**config.mk**
```make
export PLATFORM = ihp-sg13g2
export DESIGN_NAME = booth_radix4_seq_mult
export DESIGN_NICKNAME = d
export VERILOG_FILES = /design/src/rtl/booth_radix4_seq_mult.sv
export SDC_FILE = /design/constraint.sdc
export NUM_CORES = 1
export LEC_CHECK = 0
export BUFFER_PORTS_ARGS = -buffer_cell sg13g2_buf_4
export CAP_MARGIN = 20
export CORE_ASPECT_RATIO = 0.9
export CORE_MARGIN = 20
export CORE_UTILIZATION = 50
export CTS_CLUSTER_SIZE = 8
export DETAILED_ROUTE_END_ITERATION = 16
export HOLD_SLACK_MARGIN = 0.06
export PLACE_DENSITY = 0.76
export SYNTH_ARGS = -nofsm -noshare
export SYNTH_HDL_FRONTEND = slang
export SYNTH_SLANG_ARGS = --single-unit
```
**constraint.sdc**
```tcl
create_clock -name clk -period 8.85 [get_ports clk]
set_input_delay 1.77 -clock clk [delete_from_list [all_inputs] [get_ports clk]]
set_output_delay 1.77 -clock clk [all_outputs]
set_load 0.05 [all_outputs]
```
**src/rtl/booth_radix4_seq_mult.sv**
```systemverilog
`default_nettype none
// ============================================================================
// Module      : booth_radix4_seq_mult
// Description : Sequential radix-4 Booth signed multiplier. One Booth digit
//               is retired per cycle, so a WIDTH x WIDTH signed product
//               (2*WIDTH bits) completes in WIDTH/2 accumulation cycles.
//               The running multiplicand is shifted left by two each cycle
//               (two-bit left-shift stage); the product register holds its
//               value until the next completion.
// Ports       : clk     - clock, all state updates on rising edge
//               reset   - asynchronous active-high reset, clears all state
//               start   - operation request, sampled only in IDLE
//               a       - signed multiplicand (WIDTH bits)
//               b       - signed multiplier (WIDTH bits)
//               busy    - high while accumulating (RUN)
//               done    - one-cycle pulse when product is updated
//               product - signed product (2*WIDTH bits), held
// Revision    : 1.0 - initial release
// ============================================================================
module booth_radix4_seq_mult #(
    parameter int WIDTH = 16
) (
    input  logic                 clk,
    input  logic                 reset,
    input  logic                 start,
    input  logic [WIDTH-1:0]     a,
    input  logic [WIDTH-1:0]     b,
    output logic                 busy,
    output logic                 done,
    output logic [2*WIDTH-1:0]   product
);

    localparam int c_PW    = 2 * WIDTH;
    localparam int c_QW    = WIDTH + 2;
    localparam int c_CNT_W = $clog2(WIDTH / 2);

    localparam logic [c_CNT_W-1:0] c_CNT_LAST = c_CNT_W'(WIDTH / 2 - 1);
    localparam logic [c_CNT_W-1:0] c_CNT_ONE  = c_CNT_W'(1);
    localparam logic [c_PW-1:0]    c_PW_ONE   = c_PW'(1);

    typedef enum logic [1:0] {
        S_IDLE = 2'd0,
        S_RUN  = 2'd1,
        S_DONE = 2'd2
    } state_t;

    state_t              r_state;
    state_t              w_state_nxt;
    logic [c_PW-1:0]     r_m;
    logic [c_QW-1:0]     r_q;
    logic [c_PW-1:0]     r_acc;
    logic [c_CNT_W-1:0]  r_cnt;
    logic [c_PW-1:0]     r_product;
    logic                r_busy;
    logic                r_done;

    logic [c_PW-1:0]     w_m2;
    logic [c_PW-1:0]     w_pp;
    logic [c_PW-1:0]     w_acc_sum;
    logic                w_last;

    // ------------------------------------------------------------------
    // Booth digit decode and partial product selection
    // ------------------------------------------------------------------
    assign w_m2   = r_m << 1;
    assign w_last = (r_cnt == c_CNT_LAST);

    always_comb begin
        w_pp = '0;
        unique case (r_q[2:0])
            3'b000, 3'b111: w_pp = '0;
            3'b001, 3'b010: w_pp = r_m;
            3'b011:         w_pp = w_m2;
            3'b100:         w_pp = ~w_m2 + c_PW_ONE;
            3'b101, 3'b110: w_pp = ~r_m + c_PW_ONE;
            default:        w_pp = '0;
        endcase
    end

    // Modulo 2^(2*WIDTH) accumulation; carry out is intentionally dropped.
    assign w_acc_sum = r_acc + w_pp;

    // ------------------------------------------------------------------
    // Next-state logic
    // ------------------------------------------------------------------
    always_comb begin
        w_state_nxt = r_state;
        unique case (r_state)
            S_IDLE:  if (start)  w_state_nxt = S_RUN;
            S_RUN:   if (w_last) w_state_nxt = S_DONE;
            S_DONE:  w_state_nxt = S_IDLE;
            default: w_state_nxt = S_IDLE;
        endcase
    end

    // ------------------------------------------------------------------
    // State, datapath and registered outputs
    // ------------------------------------------------------------------
    always_ff @(posedge clk or posedge reset) begin
        if (reset) begin
            r_state   <= S_IDLE;
            r_m       <= '0;
            r_q       <= '0;
            r_acc     <= '0;
            r_cnt     <= '0;
            r_product <= '0;
            r_busy    <= 1'b0;
            r_done    <= 1'b0;
        end else begin
            r_state <= w_state_nxt;
            // Flags are derived from the next state so they line up with
            // the state they describe while staying register outputs.
            r_busy  <= (w_state_nxt == S_RUN);
            r_done  <= (w_state_nxt == S_DONE);

            unique case (r_state)
                S_IDLE: begin
                    if (start) begin
                        r_m   <= {{WIDTH{a[WIDTH-1]}}, a};
                        r_q   <= {b[WIDTH-1], b, 1'b0};
                        r_acc <= '0;
                        r_cnt <= '0;
                    end
                end
                S_RUN: begin
                    r_acc <= w_acc_sum;
                    r_m   <= r_m << 2;
                    r_q   <= {r_q[c_QW-1], r_q[c_QW-1], r_q[c_QW-1:2]};
                    r_cnt <= r_cnt + c_CNT_ONE;
                    // Capture includes the last digit's contribution.
                    if (w_last) begin
                        r_product <= w_acc_sum;
                    end
                end
                default: ;
            endcase
        end
    end

    assign busy    = r_busy;
    assign done    = r_done;
    assign product = r_product;

endmodule
`default_nettype wire

```
==> results.cfg, run 1 <==
[synth]
synth.top_cell.area_share_pct = 34.8
synth.largest_area_cell = dfrbpq_1
ys_types = 42
synth_seq_cells = 119
yosys_warnings = 1
post_synthesis_instance_total = 1236
synthTopCellsByArea = dfrbpq_1 (35%), o21ai_1 (10%), nand2_1 (7.2%)
synth_sequential_area_ratio_pct = 34.8
post_synth.cell_area_avg_um2 = 13.5
most_common_flop_cell_mapped_by_yosys = dfrbpq_1
synth_area_mm2 = 0.0167
mappedNetlistNets = 1271

[critical_path]
start_kind = register
critPathKind = register to register
critical-path-top-delay-family = simple AND/OR/NAND/NOR gates
crit_path_max_fanout = 8
r2r_start = r_q[0]
worst_r2r_path_depth = 22
worstReg2RegEnd = r_acc[31]
worst_path_max_delay_cell = nand4_1
cp_cell_sequence = buf_1 -> or2_1 -> buf_1 -> buf_1 -> buf_1 -> o21ai_1 -> and2_1 -> a221oi_1 -> nand2_2 -> a221oi_1 -> o21ai_1 -> o21ai_1 -> nand4_1 -> a22oi_1 -> nand4_1 -> and4_2 -> nand4_1 -> nand4_1 -> a21oi_2 -> or2_2 -> a221oi_1 -> or3_1
timing.critical_path.buf_inv = 4
timing.critical_path.slowest_cell_delay_ns = 0.30
worst_ep_arrival_time_ns = 4.32
critPathRequiredTime_ns = 9.10
worst_setup_path_end_kind = register
ff2ff_setup_slack_ns = 4.78
worstSetupStartpoint = r_q[0]

[run_status]
status = complete, but fails checks
violations_in_the_final_reports = max-fanout violations

[cts]
post-cts-setup-buffer-count = 0
cts-resized-gates = 0
cts_tree = built
h-tree-depth = 5
cts_hold_buf = 0
number_of_buffers_created_by_cts = 49
cts.reportedPaths.clkPinSlew_ns = 0.03
clk-insertion-delay-late_ns = 0.38
maximum_buffer_depth_of_the_clock_tree = 3
ctsRootBufferMaster = buf_8
cts.sink_count = 119

[grt]
antenna_found_initial = 0
grt_pass1_vias = 9043
pin_count_of_the_biggest_net_entering_global_routing = 17
grt.total_usage_pct = 9.53
globalRoute.totalOverflow = 0
first_pass_grt_wire_length_um = 56900

[sta]
timing.final.max_slew_violations = 0
fmax_mhz = 246
layout_min_cycle_time_ns = 4.07
timing.setup.tns_ns = 0
fanout_violations = 1
final_hold_viol_count = 0
finalClockSkew_ns = 0.00827
timing.max_slew.rel_slack_pct = 81.1
setup_viols_final = 0
worstMarginPinSlew_ns = 0.475
rsz_0062_raised_after_global_routing = no
final_min_period_over_clock_period_pct = 45.9

[floorplanning]
chipWidth_um = 233
floorplan.initialDensity_pct = 51.1
core_mm2 = 0.0327
std_cell_rows = 45
num_io_pins = 69
n_tap_cell = 0
die_height_um = 214
fp.dieArea_mm2 = 0.0497

[hold_path]
min_delay_worst_endpoint = product[16]
hp-start = product[16]
whs_path_depth = 2
hold_path_class = register to register

[finish]
layout-drive-gt1-share_pct = 10.2
insertedDiodeCount = 0
areaGrowthSynthToFinish_pct = 12.1
design.final.nets = 1389
filler_cell_count = 1866
final_core_util_pct = 57.3

[power]
highest_ir_drop_seen_on_vdd_v = 0.00308
powerDensity_mw_per_mm2 = 203
power.leakage_nw = 981

[drt]
detail_route.iter0.violations = 548
vias_per_cell = 6.76
drt.antenna.violating_nets = 0
vias = 9197
drt_first_pass_iters = 5
detail_route.wirelength_um = 35300
detail_route.drc_violations = 0
wl_per_cell_um = 26.0

[job]
cap_violations = 0

[placement]
port-buffer-count = 68
weighted_congestion_reported_at_the_end_of_routability_driven_placement = 0.534
hpwl_um = 27100
-- routing by layer --
| metal | vias to the layer above | global-route usage [%] | wire (um) |
|---|---|---|---|
| Metal1 | 4669 | - | - |
| Metal2 | 4205 | 22.2 | 16800 |
| Metal3 | 317 | 16.1 | 16700 |
| Metal4 | 6 | 0.543 | 1780 |
| Metal5 | - | 0.0277 | 41 |
-- area by class of cell --
type / instances / area (um^2) / share of cell area [%]
clock inverters: 9 / 49.0 / 0.261
inverters: 49 / 269 / 1.43
flip-flops and latches: 119 / 5830 / 31.1
clock buffers: 49 / 1500 / 8.02
multi-input cells: 932 / 9140 / 48.7
repair buffers: 203 / 1970 / 10.5
-- per-stage QoR --
stage	power (mW)	hold slack (ns)	area, um^2	cells	worst slack (ns)
after floorplan	2.71	0.263	16700	1236	4.83
after global placement	2.97	0.274	17200	1303	5.01
after detailed placement	3.01	0.279	17200	1303	4.86
after CTS	3.78	0.285	18800	1361	4.87
after global routing	4.06	0.297	18800	1361	4.38
final	3.80	0.281	18800	1361	4.78
-- logic make-up after synthesis --
family	count (synthesis)	synth area share, %
compound gates	385	23.3
buf+inv	185	10.6
simple gates	484	25.7
flops	119	34.8
xor+xnor	54	4.69
mux	9	0.987
-- worst max path at each step --
stage / endpoint / slack (ns) / cells after the start
after global placement: r_acc[31] / 5.01 / 20
after CTS: r_acc[31] / 4.87 / 22
after floorplan: done / 4.83 / 1
after detailed placement: product[31] / 4.86 / 22
final: r_acc[31] / 4.78 / 22
after global routing: r_acc[31] / 4.38 / 22
-- flip-flops by register name, summed over array words and instances (netlist names) --
register,count
r_state,1
r_q,18
product,32
done,1
r_acc,32
r_cnt,3
r_m,32
-- placed cells by master (no fill, tap or decap), drive strengths merged --
master and count:
xor2 9, mux2 9, nand2 167, buf 252, nor2b 17, or3 15, a21oi 61, nor3 36
o21ai 191, a22oi 82, nand2b 23, and2 23, or2 15, and4 9, inv 58, or4 6
dfrbpq 119, nor4 19, nand3 34, xnor2 45, nand4 26, nor2 77, and3 8, a21o 29
a221oi 22, nand3b 9
-- cells in the mapped netlist, types with 3 or more instances --
master      n
buf_8      17
buf_1      90
nand2_1   165
a21oi_1    56
or2_1      14
nor4_1     16
nor4_2      3
nand4_1    26
or3_1      14
xor2_1      9
or4_1       6
nor2_1     75
nand3b_1    9
a21o_1     29
nand3_1    34
a221oi_1   22
buf_16      3
o21ai_1   191
dfrbpq_1  119
buf_2      13
and4_1      7
a22oi_1    82
nor2b_1    17
nor3_1     35
nand2b_1   22
a21oi_2     5
and3_1      6
buf_4      13
mux2_1      8
inv_1      48
and2_1     23
xnor2_1    45
-- power breakdown --
group,switching [mW],internal [mW],total [mW]
combinational,1.12,0.705,1.83
sequential,0.140,1.07,1.21
clock,0.223,0.538,0.762
-- worst register-to-register path, stage by stage, from the launching register on --
cell and delay (ns):
dfrbpq_1 0.25, buf_1 0.19, or2_1 0.19, buf_1 0.22
buf_1 0.19, buf_1 0.17, o21ai_1 0.07, and2_1 0.09
a221oi_1 0.27, nand2_2 0.13, a221oi_1 0.17, o21ai_1 0.07
o21ai_1 0.12, nand4_1 0.30, a22oi_1 0.26, nand4_1 0.20
and4_2 0.17, nand4_1 0.05, nand4_1 0.30, a21oi_2 0.18
or2_2 0.14, a221oi_1 0.08, or3_1 0.16
No activity file was read; power rests on OpenSTA's default activity.
==> run 2, diff against run 1 <==
--- a/config.mk
+++ b/config.mk
@@ -13,7 +13,7 @@
 export CTS_CLUSTER_SIZE = 8
 export DETAILED_ROUTE_END_ITERATION = 16
 export HOLD_SLACK_MARGIN = 0.06
-export PLACE_DENSITY = 0.76
+export PLACE_DENSITY = 0.78
 export SYNTH_ARGS = -nofsm -noshare
 export SYNTH_HDL_FRONTEND = slang
 export SYNTH_SLANG_ARGS = --single-unit
==> constraint.sdc (replaced) <==
create_clock -name clk -period 3.67 [get_ports clk]
set_input_delay 0.734 -clock clk [delete_from_list [all_inputs] [get_ports clk]]
set_output_delay 0.734 -clock clk [all_outputs]
set_load 0.05 [all_outputs]
==> results.cfg, run 2 (synthesis results as in run 1) <==
[cts]
clk-insertion-delay-late_ns = 0.37
cts.reportedPaths.clkPinSlew_ns = 0.02
cts.sink_count = 119
cts_tree = built
h-tree-depth = 5
cts_hold_buf = 0
number_of_buffers_created_by_cts = 49
ctsRootBufferMaster = buf_8
maximum_buffer_depth_of_the_clock_tree = 3

[finish]
layout-drive-gt1-share_pct = 11.9
final_cells = 1417
mostFrequentLayoutCells = o21ai_1 (191), buf_1 (176), nand2_1 (164)
insertedDiodeCount = 0
areaGrowthSynthToFinish_pct = 15.3
filler_cell_count = 1769
design.final.nets = 1445
layout_commonest_cell = o21ai_1

[sta]
finalClockSkew_ns = 0.00469
timing.final.max_slew_violations = 0
timing.max_slew.rel_slack_pct = 80.4
final_critical_path_setup_slack_ns = 0.163
timing.setup.tns_ns = 0
setup_viols_final = 0
final_min_period_over_clock_period_pct = 95.6
fanout_violations = 1
worstMarginPinSlew_ns = 0.492
layout_min_cycle_time_ns = 3.51
final_hold_viol_count = 0
fmax_mhz = 285

[drt]
wl_per_cell_um = 25.4
drt_first_pass_iters = 5
vias_per_cell = 6.76
routed-wl-metal3_um = 16700
metal4_length_um = 2040
vias = 9582
drt.antenna.violating_nets = 0
detail_route.iter0.violations = 610
route.layer.metal2.wl_um = 17300
detail_route.drc_violations = 0
detail_route.wirelength_um = 36000

[critical_path]
worst_path_max_delay_cell = a221oi_1
timing.critical_path.slowest_cell_delay_ns = 0.23
critPathKind = register to register
worst_ep_arrival_time_ns = 3.75
critPathRequiredTime_ns = 3.92
worstSetupStartpoint = r_m[0]
r2r_start = r_m[0]
start_kind = register
crit_path_max_fanout = 6
worst_setup_path_end_kind = register

[grt]
globalRoute.busiestLayer = Metal2
grtUsagemetal3_pct = 15.8
grt.total_usage_pct = 9.41
antenna_found_initial = 0
globalRoute.totalOverflow = 0
grt_pass1_vias = 9155
pin_count_of_the_biggest_net_entering_global_routing = 17
first_pass_grt_wire_length_um = 56800
groute.layer.metal2.usage_pct = 22.6
globalRoutemetal4Util_pct = 0.0267

[floorplanning]
std_cell_rows = 45
chipWidth_um = 233
core_mm2 = 0.0327
die_height_um = 214
fp.dieArea_mm2 = 0.0497
n_tap_cell = 0
floorplan.initialDensity_pct = 51.1
num_io_pins = 69

[placement]
dp_slack_ns = -0.0865
hpwl_um = 26700
dp.cells = 1316
port-buffer-count = 68
weighted_congestion_reported_at_the_end_of_routability_driven_placement = 0.541

[job]
cap_violations = 0

[hold_path]
hold_path_class = register to register
hp-start = product[13]

[power]
highest_ir_drop_seen_on_vdd_v = 0.00714
power_total_mw = 9.44
power.leakage_nw = 965
powerDensity_mw_per_mm2 = 490

[run_status]
violations_in_the_final_reports = max-fanout violations
status = complete, but fails checks
==> run 2: layout make-up <==
type	instances	area, um^2	share of cell area (%)
inverter	49	269	1.39
sequential	119	5840	30.3
timing repair buffer	259	2440	12.6
clock buffer	49	1500	7.80
clock inverter	9	49.0	0.254
multi-input combinational	932	9190	47.7
==> run 2: per-stage QoR <==
step / util [%] / cell area (um^2) / hold slack, ns
finish: 58.9 / 19300 / 0.280
global route: 58.9 / 19300 / 0.296
CTS: 57.7 / 18900 / 0.285
detailed placement: 52.9 / 17300 / 0.278
global placement: 52.9 / 17300 / 0.274
floorplan: - / 16700 / 0.263
==> run 2: repair_timing <==
action / 4_1_cts / 5_1_grt
resized for setup: 0 / 20
setup buffers: 6 / 37
pin swaps: 2 / 23
setup endpoints to repair: 6 / 18
==> run 2: worst paths after layout <==
check / cells after the start / slack (ns) / end
max reg2reg: 25 / 0.16 / r_acc[31]
min in group asynchronous: 2 / 0.74 / r_m[10]
min: 2 / 0.28 / product[13]
max in group asynchronous: 5 / 2.16 / r_m[25]
max: 25 / 0.16 / r_acc[31]
min reg2reg: 2 / 0.28 / product[13]
==> run 2: metal layers <==
layer	up-vias	share of wire (%)
Metal1	4782	-
Metal2	4392	48
Metal3	404	46
Metal4	4	5.7
Metal5	-	0.044
==> run 2: power breakdown <==
part | switching [mW] | internal (mW) | total (mW)
Combinational | 2.83 | 1.87 | 4.70
Clock | 0.516 | 1.30 | 1.81
Sequential | 0.344 | 2.58 | 2.93
Total | 3.69 | 5.75 | 9.44
==> run 2: critical path: cells and delay by family, from the launching register on <==
family | cells | cell delay, ns
simple gates | 12 | 1.64
compound gates | 6 | 0.84
flops | 1 | 0.21
buf+inv | 7 | 0.69
==> run 3, diff against run 2 <==
--- a/config.mk
+++ b/config.mk
@@ -7,13 +7,15 @@
 export LEC_CHECK = 0
 export BUFFER_PORTS_ARGS = -buffer_cell sg13g2_buf_4
 export CAP_MARGIN = 20
+export CELL_PAD_IN_SITES_DETAIL_PLACEMENT = 2
+export CELL_PAD_IN_SITES_GLOBAL_PLACEMENT = 2
 export CORE_ASPECT_RATIO = 0.9
 export CORE_MARGIN = 20
-export CORE_UTILIZATION = 50
+export CORE_UTILIZATION = 36
 export CTS_CLUSTER_SIZE = 8
 export DETAILED_ROUTE_END_ITERATION = 16
 export HOLD_SLACK_MARGIN = 0.06
-export PLACE_DENSITY = 0.78
+export PLACE_DENSITY = 0.86
 export SYNTH_ARGS = -nofsm -noshare
 export SYNTH_HDL_FRONTEND = slang
 export SYNTH_SLANG_ARGS = --single-unit
==> results.cfg, run 3 (synthesis results as in run 1) <==
[drt]
metal4_length_um = 1810
detail_route.drc_violations = 0
routed-wl-metal3_um = 21200
route.layer.metal2.wl_um = 26800
detail_route.wirelength_um = 49900
drt.antenna.violating_nets = 0
wl_per_cell_um = 34.8
vias = 10200
detail_route.iter0.violations = 584
vias_per_cell = 7.14
drt_first_pass_iters = 5

[sta]
setup_viols_final = 2
layout_min_cycle_time_ns = 3.69
finalClockSkew_ns = 0.0138
final_min_period_over_clock_period_pct = 101
final_critical_path_setup_slack_ns = -0.0190
final_hold_viol_count = 0
worstMarginPinSlew_ns = 0.518
fmax_mhz = 271
timing.final.max_slew_violations = 0
hold-worst-slack_ns = 0.283
fanout_violations = 1
timing.max_slew.rel_slack_pct = 79.3

[critical_path]
critPathRequiredTime_ns = 3.93
timing.critical_path.buf_inv = 4
worst_ep_arrival_time_ns = 3.95
crit_path_max_fanout = 5
timing.critical_path.slowest_cell_delay_ns = 0.33
critPathKind = register to register
critical-path-top-delay-family = simple AND/OR/NAND/NOR gates
r2r_start = r_m[0]
worst_path_max_delay_cell = nand4_1
ff2ff_setup_slack_ns = -0.02
worstReg2RegEnd = product[31]
worst_r2r_path_depth = 22
worst_setup_path_end_kind = register
cp_cell_sequence = nor4_2 -> and3_2 -> buf_2 -> nand4_1 -> a221oi_1 -> buf_2 -> nand2_2 -> a221oi_1 -> o21ai_1 -> o21ai_1 -> nand4_1 -> a22oi_1 -> buf_2 -> nand4_1 -> and4_2 -> nand3_1 -> nand4_1 -> buf_4 -> a21oi_2 -> or2_2 -> a221oi_1 -> or3_1
start_kind = register
critPathMostFrequentCell = nand4_1

[cts]
cts.sink_count = 119
cts.reportedPaths.clkPinSlew_ns = 0.03
cts_hold_buf = 0
number_of_buffers_created_by_cts = 49
clk-insertion-delay-late_ns = 0.39
ctsRootBufferMaster = buf_8
cts_tree = built
maximum_buffer_depth_of_the_clock_tree = 3
h-tree-depth = 5

[floorplanning]
chipWidth_um = 267
core_mm2 = 0.0455
die_height_um = 245
num_io_pins = 69
n_tap_cell = 0
floorplan.initialDensity_pct = 36.8
std_cell_rows = 53
fp.dieArea_mm2 = 0.0653

[placement]
hpwl_um = 33100
weighted_congestion_reported_at_the_end_of_routability_driven_placement = 0.512
port-buffer-count = 68

[finish]
design.final.nets = 1460
mostFrequentLayoutCells = o21ai_1 (191), buf_1 (180), nand2_1 (165)
filler_cell_count = 3051
areaGrowthSynthToFinish_pct = 16.4
layout_commonest_cell = o21ai_1
insertedDiodeCount = 0
layout-drive-gt1-share_pct = 13.1

[grt]
antenna_found_initial = 0
pin_count_of_the_biggest_net_entering_global_routing = 17
grt.total_usage_pct = 9.28
first_pass_grt_wire_length_um = 71800
grt_pass1_vias = 10300
globalRoute.totalOverflow = 0

[job]
cap_violations = 0

[hold_path]
hp-start = r_q[10]
whs_path_depth = 2
min_delay_worst_endpoint = r_q[10]
hold_path_class = register to register

[power]
power.net_switching_mw = 4.21
highest_ir_drop_seen_on_vdd_v = 0.0162
combPwrFrac_pct = 51.5
switching_share_pct = 42.1
p_seq_share_pct = 29.6
pwr-share-clk_pct = 18.9
power_total_mw = 10.0
intPower_mw = 5.79
power.leakage_nw = 1720
powerDensity_mw_per_mm2 = 514

[run_status]
violations_in_the_final_reports = max-fanout violations, negative setup slack
status = complete, but fails checks
[run 3: cell types whose count changed in the layout (fill, tap and decap cells not counted), moves of 3 or more]
cell    change
buf_2      +12
nor3_2      +3
nor4_2      +3
buf_1       +4
nor4_1      -3
nor3_1      -3
[run 3: stage by stage]
step,setup WS (ns),util (%),setup TNS [ns],std cells,area (um^2)
after floorplan,0.476,-,0,1236,16700
after global placement,-0.0764,38.1,-0.204,1320,17300
after detailed placement,-0.228,38.1,-1.09,1320,17300
after CTS,0.00134,41.7,0,1386,19000
after global routing,-0.270,42.8,-2.52,1432,19500
final,-0.0190,42.8,-0.0311,1432,19500
[run 3: tightest hold or removal path: cells and delay by family (launching register included)]
family             cells  cell delay [ns]
AOI/OAI and AO/OA      1             0.04
DFF                    1             0.17
and+or+nand+nor        1             0.04
[run 3: area by class of cell]
cell class / instances / area (um^2) / share of cell area, %
clock buffers: 49 / 1500 / 7.72
clock inverters: 9 / 49.0 / 0.252
inverters: 49 / 269 / 1.38
multi-input cells: 932 / 9250 / 47.5
flip-flops and latches: 119 / 5840 / 30.0
repair buffers: 274 / 2560 / 13.2
[run 3: metal layers]
metal	GRT usage, %	vias to the layer above	part of all wire (%)
Metal1	-	4820	-
Metal2	23.7	5095	54
Metal3	14.4	299	43
Metal4	0.0406	7	3.6
Metal5	0	-	0.042
[run 3: timing repair]
item / 4_1_cts / 5_1_grt
cloned: 0 / 0
setup buffers: 8 / 46
gates resized for setup: 5 / 31
pin swaps: 10 / 41
endpoints found under the setup margin: 6 / 20
[run 3: how the worst max path moves through the flow]
| stage | slack [ns] | cells after the start | start | to |
|---|---|---|---|---|
| floorplan | 0.48 | 22 | r_m[5] | r_acc[31] |
| global placement | -0.08 | 19 | r_m[6] | r_acc[31] |
| detailed placement | -0.23 | 19 | r_m[0] | product[31] |
| CTS | 0.001 | 20 | r_q[1] | product[31] |
| global route | -0.27 | 22 | r_m[0] | product[31] |
| finish | -0.02 | 22 | r_m[0] | product[31] |
[run 3: power by group through the flow]
| stage | combinational (mW) | clock (mW) | sequential [mW] |
|---|---|---|---|
| global placement | 4.38 | 0 | 2.92 |
| detailed placement | 4.59 | 0 | 2.94 |
| CTS | 4.74 | 1.89 | 2.94 |
| global route | 5.61 | 1.97 | 3.02 |
| finish | 5.15 | 1.89 | 2.96 |
| floorplan | 3.57 | 0 | 2.97 |
